===== config.mk =====
export PLATFORM = ihp-sg13g2
export DESIGN_NAME = key_debouncer_flat
export DESIGN_NICKNAME = d
export VERILOG_FILES = /design/src/rtl/key_debouncer_if.sv /design/src/rtl/key_debouncer.sv /design/src/flat_wrapper.sv
export SDC_FILE = /design/constraint.sdc
export NUM_CORES = 1
export LEC_CHECK = 0
export BUFFER_PORTS_ARGS = -buffer_cell sg13g2_buf_2
export CORE_MARGIN = 20
export CORE_UTILIZATION = 65
export CTS_CLUSTER_DIAMETER = 150
export CTS_CLUSTER_SIZE = 8
export DETAILED_ROUTE_END_ITERATION = 7
export GPL_TIMING_DRIVEN = 0
export MAX_ROUTING_LAYER = Metal4
export PLACE_DENSITY = 0.86
export SLEW_MARGIN = 20
export SYNTH_ARGS = -nofsm -noshare
export SYNTH_HDL_FRONTEND = slang
export SYNTH_SLANG_ARGS = --single-unit

===== constraint.sdc =====
create_clock -name clk -period 2.1 [get_ports clk]
set_clock_uncertainty 0.1 [all_clocks]
set_input_delay 0.21 -clock clk [delete_from_list [all_inputs] [get_ports clk]]
set_output_delay 0.21 -clock clk [all_outputs]
set_load 0.01 [all_outputs]

===== src/rtl/key_debouncer_if.sv =====
// Key bus between the raw board pins / CPU side and the debouncer.
// master is the debouncer itself; slave is the pin driver and key read port.
interface key_debouncer_if #(
    parameter int WIDTH = 8
);
    logic [WIDTH-1:0] key_raw;
    logic [WIDTH-1:0] flag_clr;
    logic [WIDTH-1:0] key_db;
    logic [WIDTH-1:0] press_pulse;
    logic [WIDTH-1:0] release_pulse;
    logic [WIDTH-1:0] press_flag;

    modport master (
        input  key_raw,
        input  flag_clr,
        output key_db,
        output press_pulse,
        output release_pulse,
        output press_flag
    );

    modport slave (
        output key_raw,
        output flag_clr,
        input  key_db,
        input  press_pulse,
        input  release_pulse,
        input  press_flag
    );
endinterface


===== src/rtl/key_debouncer.sv =====
// Per-key two-flop synchroniser and stability-count debouncer for active-low push-buttons,
// with registered press/release pulses and CPU-clearable sticky press flags.
module key_debouncer #(
    parameter int WIDTH           = 8,
    parameter int DEBOUNCE_CYCLES = 500000,
    parameter int CNT_W           = 20
) (
    input logic             clk,
    input logic             rst_n,
    key_debouncer_if.master kb
);
    localparam logic [CNT_W-1:0] CNT_LAST = CNT_W'(DEBOUNCE_CYCLES - 1);

    if ((DEBOUNCE_CYCLES < 2) ||
        (longint'(DEBOUNCE_CYCLES) - 1 > (longint'(1) << CNT_W) - 1)) begin : g_bad_cfg
        $error("key_debouncer: DEBOUNCE_CYCLES-1 must fit in CNT_W bits and be >= 1");
    end

    logic [WIDTH-1:0] key_s1_p0;
    logic [WIDTH-1:0] key_s2_p1;
    logic [WIDTH-1:0] key_db_p2;
    logic [WIDTH-1:0] db_next;
    logic [WIDTH-1:0] press_pulse_p2;
    logic [WIDTH-1:0] release_pulse_p2;
    logic [WIDTH-1:0] press_flag_p2;
    logic [WIDTH-1:0] press_set;
    logic [CNT_W-1:0] cnt_p2   [WIDTH];
    logic [CNT_W-1:0] cnt_next [WIDTH];

    // Stage p2: a bit only moves once s2 has disagreed with it for DEBOUNCE_CYCLES edges
    always_comb begin
        db_next = key_db_p2;
        for (int i = 0; i < WIDTH; i++) begin
            cnt_next[i] = '0;
            if (key_s2_p1[i] != key_db_p2[i]) begin
                if (cnt_p2[i] == CNT_LAST) begin
                    db_next[i] = key_s2_p1[i];
                end else begin
                    cnt_next[i] = cnt_p2[i] + 1'b1;
                end
            end
        end
    end

    // Holding the set term for the whole pulse cycle lets a press win over a clear either edge
    assign press_set = (key_db_p2 & ~db_next) | press_pulse_p2;

    always_ff @(posedge clk or negedge rst_n) begin
        if (!rst_n) begin
            key_s1_p0        <= '1;
            key_s2_p1        <= '1;
            key_db_p2        <= '1;
            cnt_p2           <= '{default: '0};
            press_pulse_p2   <= '0;
            release_pulse_p2 <= '0;
            press_flag_p2    <= '0;
        end else begin
            key_s1_p0        <= kb.key_raw;
            key_s2_p1        <= key_s1_p0;
            key_db_p2        <= db_next;
            cnt_p2           <= cnt_next;
            press_pulse_p2   <= key_db_p2 & ~db_next;
            release_pulse_p2 <= ~key_db_p2 & db_next;
            press_flag_p2    <= (press_flag_p2 & ~kb.flag_clr) | press_set;
        end
    end

    assign kb.key_db        = key_db_p2;
    assign kb.press_pulse   = press_pulse_p2;
    assign kb.release_pulse = release_pulse_p2;
    assign kb.press_flag    = press_flag_p2;

endmodule

===== src/flat_wrapper.sv =====
// flat-port wrapper written by rule: the top's interface ports become plain ports
module key_debouncer_flat 
#(
    parameter int WIDTH           = 8,
    parameter int DEBOUNCE_CYCLES = 500000,
    parameter int CNT_W           = 20
)
  (clk, rst_n, kb_key_raw, kb_flag_clr, kb_key_db, kb_press_pulse, kb_release_pulse, kb_press_flag);
  key_debouncer_if #(.WIDTH(WIDTH)) kb_i ();
  input logic clk;
  input logic rst_n;
  input wire logic [$bits(kb_i.key_raw)-1:0] kb_key_raw;
  input wire logic [$bits(kb_i.flag_clr)-1:0] kb_flag_clr;
  output wire logic [$bits(kb_i.key_db)-1:0] kb_key_db;
  output wire logic [$bits(kb_i.press_pulse)-1:0] kb_press_pulse;
  output wire logic [$bits(kb_i.release_pulse)-1:0] kb_release_pulse;
  output wire logic [$bits(kb_i.press_flag)-1:0] kb_press_flag;
  assign kb_i.key_raw = kb_key_raw;
  assign kb_i.flag_clr = kb_flag_clr;
  assign kb_key_db = kb_i.key_db;
  assign kb_press_pulse = kb_i.press_pulse;
  assign kb_release_pulse = kb_i.release_pulse;
  assign kb_press_flag = kb_i.press_flag;
  key_debouncer #(.WIDTH(WIDTH), .DEBOUNCE_CYCLES(DEBOUNCE_CYCLES), .CNT_W(CNT_W)) u_core (.clk(clk), .rst_n(rst_n), .kb(kb_i));
endmodule

# == Word level (Yosys, flattened, before mapping) ==
# Cells that the tools add are included.
# W data, S select, Z words.
# word_totals
regBits,208
in_bits,18
word_cells,78
# op_classes
addsub,8
eq_ne,16
mux,32
bitwise_logic,8
# op_table
op,n
$mux W20,16
$add A20 B1 Y20 const B,8
$eq A20 B19 Y1 const B,8
$and A8 B8 Y8,3
$not A8 Y8,3
$mux W1,16
$or A8 B8 Y8,2
$ne A1 B1 Y1,8

# == Depth between registers and ports, before layout ==
# Gate-level depths: netlist (run 1).
# logic_depth
word_depth,7
ltp_mapped,7
depth_no_buf,4

# == Worst setup path before layout (run 1) ==
# No wires, ideal clock.
# synth_timing
path_kind,reg2reg
startpoint,register u_core.cnt_p2[101] (netlist bit)
endpoint,register u_core.key_db_p2[2] (netlist: u_core.kb.key_db[2])
setup_time_ns,0.122
t_arrival_ns,1.047
slack_ns,0.831
stages_incl_launch_ff,8
path_buffers,3
period_less_slack_ns,1.269
path_cell_list,dfrbpq_1 > and4_1 > buf_4 > and3_1 > buf_2 > and4_1 > buf_2 > mux2_1
# synth_between
elab_chain_len,3
# synth_rtl
item,line_no,text
start: declaration,key_debouncer.sv:27,logic [CNT_W-1:0] cnt_p2 [WIDTH];
start signal: assignment,key_debouncer.sv:61,cnt_p2 <= cnt_next;
$eq A20 B19 Y1,key_debouncer.sv:36,if (cnt_p2[i] == CNT_LAST) begin
$mux W1,key_debouncer.sv:36,
$mux W1,key_debouncer.sv:35,if (key_s2_p1[i] != key_db_p2[i]) begin
end signal: assignment,key_debouncer.sv:60,key_db_p2 <= db_next;
end: declaration,key_debouncer.sv:21,logic [WIDTH-1:0] key_db_p2;
# Every way passes these cells.

# == Worst setup path in the final report (run 1) ==
# layout_timing
startpoint,register u_core.cnt_p2[100] (netlist bit)
endpoint,register u_core.key_db_p2[2] (netlist: u_core.kb.key_db[2])
# The elaborated chain is that of the path after synthesis.

==> results of run 1 <==
==> per-layer routing <==
layer   track usage, %  vias to the layer above
Metal2            22.9                     3564
Metal3            12.6                      144
Metal4               0                        0
Metal5               -                        -
Metal1               -                     4078
==> stage by stage <==
stage | std cells | total power (W) | cell area [um2] | hold WS (ns) | util [%]
after floorplan | 1038 | 0.00555 | 18700 | 0.0836 | -
after global placement | 1087 | 0.00566 | 19100 | 0.0848 | 68.0
after detailed placement | 1149 | 0.00566 | 19500 | 0.0848 | 69.6
after CTS | 1190 | 0.00886 | 21100 | 0.0218 | 75.0
after global routing | 1190 | 0.00901 | 21100 | 0.0326 | 75.0
final | 1190 | 0.00882 | 21100 | 0.0425 | 75.0
==> worst paths after layout <==
path                                      from                       to  slack (ns)  cells past startpoint
max reg2reg                 u_core.cnt_p2[100]      u_core.kb.key_db[2]        0.53                      8
max in group asynchronous                rst_n        u_core.cnt_p2[83]        1.00                      5
min in group asynchronous                rst_n        u_core.cnt_p2[55]        0.43                      3
min reg2reg                u_core.key_s1_p0[4]      u_core.key_s2_p1[4]        0.09                      0
max                         u_core.cnt_p2[100]      u_core.kb.key_db[2]        0.53                      8
min                             kb_flag_clr[5]  u_core.kb.press_flag[5]        0.04                      4
==> kinds of logic (layout without fill, tap and decap cells) <==
family | after synthesis | count (layout)
flip-flops | 208 | 208
AO/OA/AOI/OAI | 132 | 132
AND/OR/NAND/NOR | 449 | 449
multiplexers | 11 | 11
XOR/XNOR | 97 | 97
buffers and inverters | 141 | 293
==> worst max-delay path, stage by stage, from the launching register on <==
cell	delay, ns
dfrbpq_1	0.22
and4_1	0.16
buf_4	0.10
buf_1	0.16
and3_1	0.16
buf_2	0.09
and4_1	0.13
buf_2	0.13
mux2_1	0.19
==> state kept, by name (all words and copies together), names as in the netlist <==
signal and cells:
u_core.kb.key_db 8, u_core.key_s2_p1 8, u_core.key_s1_p0 8, u_core.kb.release_pulse 8, u_core.kb.press_flag 8, u_core.cnt_p2 160
u_core.kb.press_pulse 8
==> power by group through the flow <==
stage	clock network [W]	logic [W]	registers, W
2_1_floorplan	0	0.0000732	0.00548
3_3_place_gp	0	0.000146	0.00551
3_5_place_dp	0	0.000173	0.00548
4_1_cts	0.00323	0.000184	0.00544
5_1_grt	0.00336	0.000201	0.00544
6_report	0.00320	0.000181	0.00544
==> final cells by class <==
cell class                      count  area, um2  area share (%)
Multi-Input combinational cell    689       7340            34.8
Buffer                             91        851            4.04
Inverter                           50        272            1.29
Clock buffer                       33       1390            6.59
Timing Repair Buffer              119       1030            4.87
Sequential cell                   208      10200            48.4
==> synth_stat cells, drive strengths merged <==
cell    count
nor2b       6
nand3b      5
xnor2      45
or3        50
and3       18
mux2       11
nand2b     13
dfrbpq    208
or4        15
nand3      55
nand4      51
and2       17
o21ai      65
a21oi      41
or2        12
a221oi     20
nand2      37
buf        91
nor2      112
a21o        6
inv        50
nor4       19
xor2       52
and4       21
nor3       18
==> placed cells by master (no fill, tap or decap), types with 17 or more instances in the layout <==
master and n:
nor2_1 112, nor3_1 18, buf_16 28, and4_1 21
and3_1 18, and2_1 17, buf_2 73, nand3_1 55
nor4_1 18, xor2_1 52, dfrbpq_1 208, nand4_1 51
nand2_1 37, or3_1 49, xnor2_1 45, o21ai_1 65
a21oi_1 41, buf_1 115, a221oi_1 20, inv_1 50
==> timing repair <==
| action | 4_1_cts | 5_1_grt |
|---|---|---|
| hold buffers | 8 | 0 |
| hold endpoints to repair | 8 | 0 |
| setup buffers | 0 | 0 |
| endpoints found under the setup margin | 0 | 0 |
==> reports/summary.txt, run 1 <==
status -> completed
P_sw -> 0.00125 W
Worst Hold Class -> input pin to register
Vias/cell -> 6.54
maximum clock path buffer count -> 3
combinational group share of total power -> 2.1%
MaxCap Viol Count -> 0
CP Launch Type -> register
sequential share of the synthesized area -> 54.6%
CTS tree -> built
cell type with the largest total area after synthesis -> dfrbpq_1
Critical Path End Type -> register
Metal3 WL -> 12000 um
Core Rows -> 44
Internal -> 0.00758 W
global placement routability congestion -> 0.654
Post-DRT Antenna Nets -> 0
post-synthesis compound-gate area fraction -> 7.12%
Worst EP required -> 2.18 ns
H-tree lvl count -> 2
Root Driver -> buf_8
Slew Viols, Final -> 0
Final HPWL DP -> 20300 um
fmax -> 636 MHz
Detailed Routing Iterations Pass 1 -> 6
Pleak -> 587 nW
synthesized cell area -> 18700 um2
final setup fails -> 0
P per Cell Area -> 419 nW/um2
remaining routing DRC violations -> 0
final wirelength -> 28500 um
sequential power share -> 61.6%
Overall Global Routing Usage -> 11.9%
die span in y -> 209 um
wl on Metal2 -> 15900 um
Worst Tran Pin Value -> 0.254 ns
WL/cell -> 24.0 um
Distinct cells, synth -> 31
Post-Syn Instances -> 1038
DP Worst Slack -> 0.547 ns
fin nets -> 1208
fin crit share -> 74.8%
tap cells -> 0
first-pass GRT wire length -> 47900 um
max-fanout violation count -> 0
RSZ-0062 raised after global routing -> false
synth top area cells -> dfrbpq_1 55%, nor2_1 4.4%, xor2_1 4.0%
setup_tns -> 0 ns
Metal4 WL post-DR -> 644 um
worst setup margin -> 0.529 ns
final hold violations -> 0
area share of and/or/nand/nor cells after synthesis -> 23.6%
# diodes -> 0
total gr overflow -> 0
Initial Util -> 66.4%
crit path DAT -> 1.65 ns
# port buffers -> 49
Core Box Area -> 28100 um2
pin count of the biggest net entering global routing -> 9
Die W -> 209 um
max layer used -> Metal4
Yosys reg bits -> 208
share of layout cells above drive strength 1 -> 10.3%
CTS Buf Count -> 31
CP Max Fanout -> 8
vias in the first global route -> 7884
Synth Warn # -> 1
Clock transition at path regs -> 0.03 ns
# fillers -> 1104
Worst Setup Path Type -> register to register
sw frac -> 14.1%
mux cell area share after synthesis -> 1.07%
Max IR drop VDD -> 9.07 mV
clk sink count -> 208
main combinational cell family by area after synthesis -> simple AND/OR/NAND/NOR gates
Yosys top cell area share -> 54.6%
mean area per synthesized cell -> 18.0 um2
via count -> 7786
Synth Net Count -> 1056
clock share of power -> 36.3%
CTS resizes -> 0
First DRT Iteration DRCs -> 407
io pins -> 50
full die area -> 43900 um2
initial antenna violation count -> 0
Skew-Pair Late Insertion Delay -> 0.30 ns
max_slew headroom -> 89.9%
post-synthesis xor/xnor area fraction -> 7.55%
final critical-path required period -> 1.57 ns
Layout area overhead -> 12.9%
No activity file was read; power rests on OpenSTA's default activity.
==> inputs of run 2 (changes only) <==
- CORE_UTILIZATION: 65 -> 55
- PLACE_DENSITY: 0.86 -> 0.77
- clock period: 2.1 -> 1.4 ns (I/O delays scaled with it)
==> run 2 against run 1 <==
- hold slack got worse by 0.0080 ns
- flip-flop and latch count stayed put
- total power up 50%
- sequential share of layout area down 0.83 points
- fmax is 16% higher
- clock power is 50% higher
- sequential power rose by 50%
- critical path type unchanged
- largest power group unchanged
==> reports/summary.txt, run 2 (synthesis gave the netlist of run 1 again) <==
MaxCap Viol Count -> 0 (unchanged)
Clock transition at path regs -> 0.03 ns (about the same)
wl on Metal2 -> 16300 um (was 15900 um)
Die W -> 224 um (was 209 um)
max layer used -> Metal4 (unchanged)
Critical Path End -> u_core.kb.key_db[1] (was u_core.kb.key_db[2])
Layout area overhead -> 15.1% (was 12.9%)
# port buffers -> 49 (unchanged)
R2R cell count -> 8 (unchanged)
Worst Tran Pin Value -> 0.258 ns (was 0.254 ns)
Vias/cell -> 6.37 (was 6.54)
commonest non-fill, non-tap cell in the layout -> dfrbpq_1 (unchanged)
slowest cell on the critical path -> nand4_1 (was dfrbpq_1)
Overall Global Routing Usage -> 10.2% (was 11.9%)
P_sw -> 0.00186 W (was 0.00125 W)
fin crit share -> 96.9% (was 74.8%)
io pins -> 50 (unchanged)
max FFs per register -> 160 (unchanged)
max_slew headroom -> 89.7% (was 89.9%)
fin area -> 21500 um2 (was 21100 um2)
tap cells -> 0 (unchanged)
WL/cell -> 23.7 um (was 24.0 um)
Metal3 WL -> 11900 um (was 12000 um)
Root Driver -> buf_8 (unchanged)
Critical Path End Type -> register (unchanged)
Worst EP required -> 1.49 ns (was 2.18 ns)
Finished Core Util -> 64.4% (was 75.0%)
vias in the first global route -> 7801 (was 7884)
maximum clock path buffer count -> 3 (unchanged)
Slew Viols, Final -> 0 (unchanged)
worst setup margin -> 0.0437 ns (was 0.529 ns)
max-fanout violation count -> 0 (unchanged)
Post-DRT Antenna Nets -> 0 (unchanged)
fin nets -> 1230 (was 1208)
Reg-to-Reg Start -> u_core.cnt_p2[120] (was u_core.cnt_p2[100])
initial antenna violation count -> 0 (unchanged)
sw frac -> 14.0% (was 14.1%)
CTS tree -> built (unchanged)
CP Depth -> 8 (unchanged)
FF-to-FF End -> u_core.kb.key_db[1] (was u_core.kb.key_db[2])
setup_tns -> 0 ns (unchanged)
CP Max Fanout -> 8 (unchanged)
full die area -> 50200 um2 (was 43900 um2)
First DRT Iteration DRCs -> 326 (was 407)
Pleak -> 882 nW (was 587 nW)
placed cell areas -> 19500 um2 (unchanged)
status -> completed (unchanged)
final wirelength -> 28700 um (was 28500 um)
Detailed Routing Iterations Pass 1 -> 4 (was 6)
DP Worst Slack -> -0.204 ns (was 0.547 ns)
Core Rows -> 48 (was 44)
Pwr Total -> 0.0132 W (was 0.00882 W)
Top reg by flops -> u_core.cnt_p2 (unchanged)
clk sink count -> 208 (unchanged)
final setup fails -> 0 (unchanged)
sequential cell area -> 10200 um2 (about the same)
combinational group share of total power -> 2.1% (about the same)
share of layout cells above drive strength 1 -> 13.1% (was 10.3%)
global placement routability congestion -> 0.629 (was 0.654)
pin count of the biggest net entering global routing -> 9 (unchanged)
critical path's top delay family -> buffers and inverters (unchanged)
multi-input logic area -> 7400 um2 (was 7340 um2)
Metal4 WL post-DR -> 561 um (was 644 um)
final hold violations -> 0 (unchanged)
Worst Hold Class -> input pin to register (unchanged)
# fillers -> 1565 (was 1104)
Final HPWL DP -> 20600 um (was 20300 um)
most frequent cells in the layout -> 198 x dfrbpq_1, 117 x buf_1, 110 x nor2_1, 77 x buf_2, 65 x o21ai_1 (was 208 x dfrbpq_1, 115 x buf_1, 112 x nor2_1, 73 x buf_2, 65 x o21ai_1)
CP startpoint -> u_core.cnt_p2[120] (was u_core.cnt_p2[100])
remaining routing DRC violations -> 0 (unchanged)
crit path DAT -> 1.45 ns (was 1.65 ns)
Core Box Area -> 33400 um2 (was 28100 um2)
RSZ-0062 raised after global routing -> true (was false)
fmax -> 737 MHz (was 636 MHz)
Max IR drop VDD -> 16.2 mV (was 9.07 mV)
via count -> 7724 (was 7786)
H-tree lvl count -> 2 (unchanged)
total gr overflow -> 0 (unchanged)
CP cell instances -> buf_8 -> nand4_1 -> buf_4 -> buf_4 -> buf_2 -> nor2_2 -> nand4_1 -> mux2_1 (was and4_1 -> buf_4 -> buf_1 -> and3_1 -> buf_2 -> and4_1 -> buf_2 -> mux2_1)
# diodes -> 0 (unchanged)
sequential power share -> 61.7% (was 61.6%)
Skew-Pair Late Insertion Delay -> 0.31 ns (was 0.30 ns)
Internal -> 0.0114 W (was 0.00758 W)
Initial Util -> 55.9% (was 66.4%)
CP Launch Type -> register (unchanged)
clock share of power -> 36.2% (was 36.3%)
Buffers & Inverters on Critical Path -> 4 (unchanged)
first-pass GRT wire length -> 47000 um (was 47900 um)
final critical-path required period -> 1.36 ns (was 1.57 ns)
R2R setup slack -> 0.04 ns (was 0.53 ns)
P per Cell Area -> 617 nW/um2 (was 419 nW/um2)
CTS Buf Count -> 31 (unchanged)
die span in y -> 224 um (was 209 um)
Worst Setup Path Type -> register to register (unchanged)
Critical Path Max Stage Delay -> 0.19 ns (was 0.22 ns)
[run 2: through the flow]
stage,instances,hold WS (ns)
global route,1212,0.0200
global placement,1087,0.0845
floorplan,1038,0.0836
detailed placement,1149,0.0845
CTS,1198,0.0116
finish,1212,0.0344
[run 2: routing by layer]
| metal | global-route usage, % | vias up |
|---|---|---|
| Metal1 | - | 4119 |
| Metal2 | 19.3 | 3473 |
| Metal3 | 11.1 | 132 |
| Metal4 | 0.0610 | 0 |
| Metal5 | - | - |
[run 2: cell type report]
cell class	count	area share (%)
multi-input cells	689	34.5
inverters	50	1.27
repair buffers	148	6.50
flip-flops and latches	208	47.5
plain buffers	84	3.77
clock buffers	33	6.46
[run 2: how the worst min path moves through the flow]
| stage | startpoint | to | slack (ns) | cells after the start |
|---|---|---|---|---|
| 2_1_floorplan | u_core.key_s1_p0[0] | u_core.key_s2_p1[0] | 0.08 | 0 |
| 3_3_place_gp | u_core.key_s1_p0[1] | u_core.key_s2_p1[1] | 0.08 | 0 |
| 3_5_place_dp | u_core.key_s1_p0[0] | u_core.key_s2_p1[0] | 0.08 | 0 |
| 4_1_cts | kb_flag_clr[7] | u_core.kb.press_flag[7] | 0.01 | 4 |
| 5_1_grt | kb_flag_clr[7] | u_core.kb.press_flag[7] | 0.02 | 4 |
| 6_report | kb_flag_clr[7] | u_core.kb.press_flag[7] | 0.03 | 4 |
[run 2: power groups by stage]
stage / registers, W / logic, W / clock network, W
5_1_grt: 0.00817 / 0.000315 / 0.00505
3_5_place_dp: 0.00823 / 0.000260 / 0
3_3_place_gp: 0.00827 / 0.000222 / 0
6_report: 0.00817 / 0.000282 / 0.00479
4_1_cts: 0.00816 / 0.000286 / 0.00485
2_1_floorplan: 0.00822 / 0.000110 / 0
[run 2: repair_timing]
| item | in CTS | in global routing |
|---|---|---|
| hold buffers | 13 | 0 |
| setup buffers | 3 | 21 |
| pin swaps | 6 | 12 |
| gates resized for setup | 23 | 34 |
| hold endpoints to repair | 13 | 0 |
| endpoints found under the setup margin | 50 | 68 |
[run 2: worst register-to-register path, stage delays in order (launching register included)]
cell and delay [ns]:
dfrbpq_1 0.18, buf_8 0.08, nand4_1 0.11, buf_4 0.11, buf_4 0.08, buf_2 0.12
nor2_2 0.09, nand4_1 0.19, mux2_1 0.18
==> inputs of run 3 (changes only) <==
- CORE_MARGIN: 20 -> 25
==> run 3 against run 2 <==
- setup slack got worse by 0.036 ns
- final area increased by 0.10%
- sequential power about the same
- total power increased by 0.13%
- via count about the same
- die area increased by 9.1%
- fmax decreased by 2.6%
- flip-flop and latch count unchanged
- combinational power increased by 1%
- hold slack got worse by 0.0016 ns
- critical path depth decreased by 1
- sequential share of layout area about the same
- critical path type unchanged
==> reports/summary.txt, run 3 (synthesis gave the netlist of run 1 again) <==
status -> completed (unchanged)
Critical Path End Type -> register (unchanged)
Max IR drop VDD -> 20.1 mV (was 16.2 mV)
Slew Viols, Final -> 0 (unchanged)
Die W -> 234 um (was 224 um)
Internal -> 0.0114 W (about the same)
Core Box Area -> 33300 um2 (was 33400 um2)
Worst Setup Path Type -> register to register (unchanged)
CTS tree -> built (unchanged)
Reg-to-Reg Start -> u_core.cnt_p2[21] (was u_core.cnt_p2[120])
setup_tns -> 0 ns (unchanged)
RSZ-0062 raised after global routing -> true (unchanged)
fin crit share -> 99.4% (was 96.9%)
Clock transition at path regs -> 0.03 ns (about the same)
Hold Crit Start -> kb_flag_clr[7] (unchanged)
Overall Global Routing Usage -> 9.36% (was 10.2%)
MaxCap Viol Count -> 0 (unchanged)
sw frac -> 14.1% (was 14.0%)
initial antenna violation count -> 0 (unchanged)
fmax -> 718 MHz (was 737 MHz)
# fillers -> 1590 (was 1565)
sequential power share -> 61.6% (was 61.7%)
Pwr Total -> 0.0133 W (was 0.0132 W)
first-pass GRT wire length -> 46600 um (was 47000 um)
total gr overflow -> 0 (unchanged)
Core Rows -> 48 (unchanged)
FF-to-FF End -> u_core.kb.key_db[6] (was u_core.kb.key_db[1])
Skew-Pair Late Insertion Delay -> 0.30 ns (was 0.31 ns)
max FFs per register -> 160 (unchanged)
die span in y -> 234 um (was 224 um)
remaining routing DRC violations -> 0 (unchanged)
global placement routability congestion -> 0.623 (was 0.629)
tap cells -> 0 (unchanged)
max-fanout violation count -> 0 (unchanged)
Worst EP required -> 1.49 ns (about the same)
H-tree lvl count -> 2 (unchanged)
final wirelength -> 28500 um (was 28700 um)
R2R setup slack -> 0.008 ns (was 0.04 ns)
crit path DAT -> 1.48 ns (was 1.45 ns)
CP Launch Type -> register (unchanged)
Pleak -> 870 nW (was 882 nW)
CTS Buf Count -> 31 (unchanged)
clock share of power -> 36.2% (about the same)
Final HPWL DP -> 20300 um (was 20600 um)
combinational group share of total power -> 2.2% (was 2.1%)
R2R cell count -> 7 (was 8)
Worst Tran Pin Value -> 0.266 ns (was 0.258 ns)
vias in the first global route -> 7779 (was 7801)
Vias/cell -> 6.35 (was 6.37)
Hold Path Sink -> u_core.kb.press_flag[7] (unchanged)
share of layout cells above drive strength 1 -> 13.6% (was 13.1%)
pin count of the biggest net entering global routing -> 9 (unchanged)
io pins -> 50 (unchanged)
Top reg by flops -> u_core.cnt_p2 (unchanged)
P_sw -> 0.00187 W (was 0.00186 W)
most frequent cells in the layout -> 191 x dfrbpq_1, 116 x buf_1, 108 x nor2_1, 81 x buf_2, 65 x o21ai_1 (was 198 x dfrbpq_1, 117 x buf_1, 110 x nor2_1, 77 x buf_2, 65 x o21ai_1)
maximum clock path buffer count -> 3 (unchanged)
First DRT Iteration DRCs -> 298 (was 326)
Finished Core Util -> 64.6% (was 64.4%)
final hold violations -> 0 (unchanged)
clk sink count -> 208 (unchanged)
Post-DRT Antenna Nets -> 0 (unchanged)
# diodes -> 0 (unchanged)
Root Driver -> buf_8 (unchanged)
Initial Util -> 56.1% (was 55.9%)
Worst Hold Class -> input pin to register (unchanged)
via count -> 7719 (was 7724)
commonest non-fill, non-tap cell in the layout -> dfrbpq_1 (unchanged)
final setup fails -> 0 (unchanged)
fin nets -> 1233 (was 1230)
# port buffers -> 49 (unchanged)
Layout area overhead -> 15.2% (was 15.1%)
CP Max Fanout -> 8 (unchanged)
Detailed Routing Iterations Pass 1 -> 5 (was 4)
final critical-path required period -> 1.39 ns (was 1.36 ns)
full die area -> 54800 um2 (was 50200 um2)
Worst Hold Depth -> 4 (unchanged)
max_slew headroom -> 89.4% (was 89.7%)
WL/cell -> 23.5 um (was 23.7 um)
P per Cell Area -> 617 nW/um2 (about the same)
run 3: worst max-delay path: stages, from the launching register on:
cell,delay (ns)
dfrbpq_2,0.20
and4_1,0.17
buf_4,0.10
buf_4,0.11
and3_1,0.16
and4_1,0.18
buf_8,0.10
mux2_1,0.16
run 3: layout make-up:
type	count	area, um2	share of cell area (%)
inverter	50	272	1.27
sequential	208	10200	47.5
timing repair buffer	149	1390	6.48
multi-input combinational	689	7360	34.3
buffer	86	858	3.99
clock buffer	33	1390	6.46
run 3: worst max path at each step:
stage | startpoint | to
3_3_place_gp | rst_n | u_core.cnt_p2[98]
5_1_grt | u_core.cnt_p2[20] | u_core.kb.key_db[6]
6_report | u_core.cnt_p2[21] | u_core.kb.key_db[6]
3_5_place_dp | rst_n | u_core.cnt_p2[83]
2_1_floorplan | u_core.cnt_p2[101] | u_core.kb.key_db[2]
4_1_cts | u_core.cnt_p2[47] | u_core.cnt_p2[55]
run 3: power groups by stage:
stage	sequential (W)	combinational (W)	clock, W
3_5_place_dp	0.00823	0.000263	0
4_1_cts	0.00816	0.000287	0.00486
3_3_place_gp	0.00827	0.000222	0
6_report	0.00817	0.000286	0.00480
2_1_floorplan	0.00822	0.000110	0
5_1_grt	0.00817	0.000321	0.00506
run 3: what timing repair did:
item                                    in CTS  in global routing
setup buffers                                2                 21
cloned                                       0                  0
pin swaps                                    4                 14
resized for setup                           26                 33
hold endpoints to repair                    13                  0
hold buffers                                13                  0
endpoints found under the setup margin      46                 68
run 3: layer usage:
| layer | GRT usage, % | routed length [um] | vias to the layer above |
|---|---|---|---|
| Metal1 | - | - | 4114 |
| Metal2 | 17.1 | 15600 | 3485 |
| Metal3 | 10.6 | 12400 | 120 |
| Metal4 | 0.120 | 507 | 0 |
| Metal5 | - | 0 | - |
run 3: through the flow:
stage | hold WS (ns) | cells | worst slack (ns) | area [um2]
after floorplan | 0.0836 | 1038 | 0.131 | 18700
after global placement | 0.0843 | 1087 | -1.62 | 19100
after detailed placement | 0.0842 | 1151 | -0.181 | 19600
after CTS | 0.00837 | 1199 | 0.000800 | 21300
after global routing | 0.00835 | 1215 | -0.0325 | 21500
final | 0.0328 | 1215 | 0.00795 | 21500
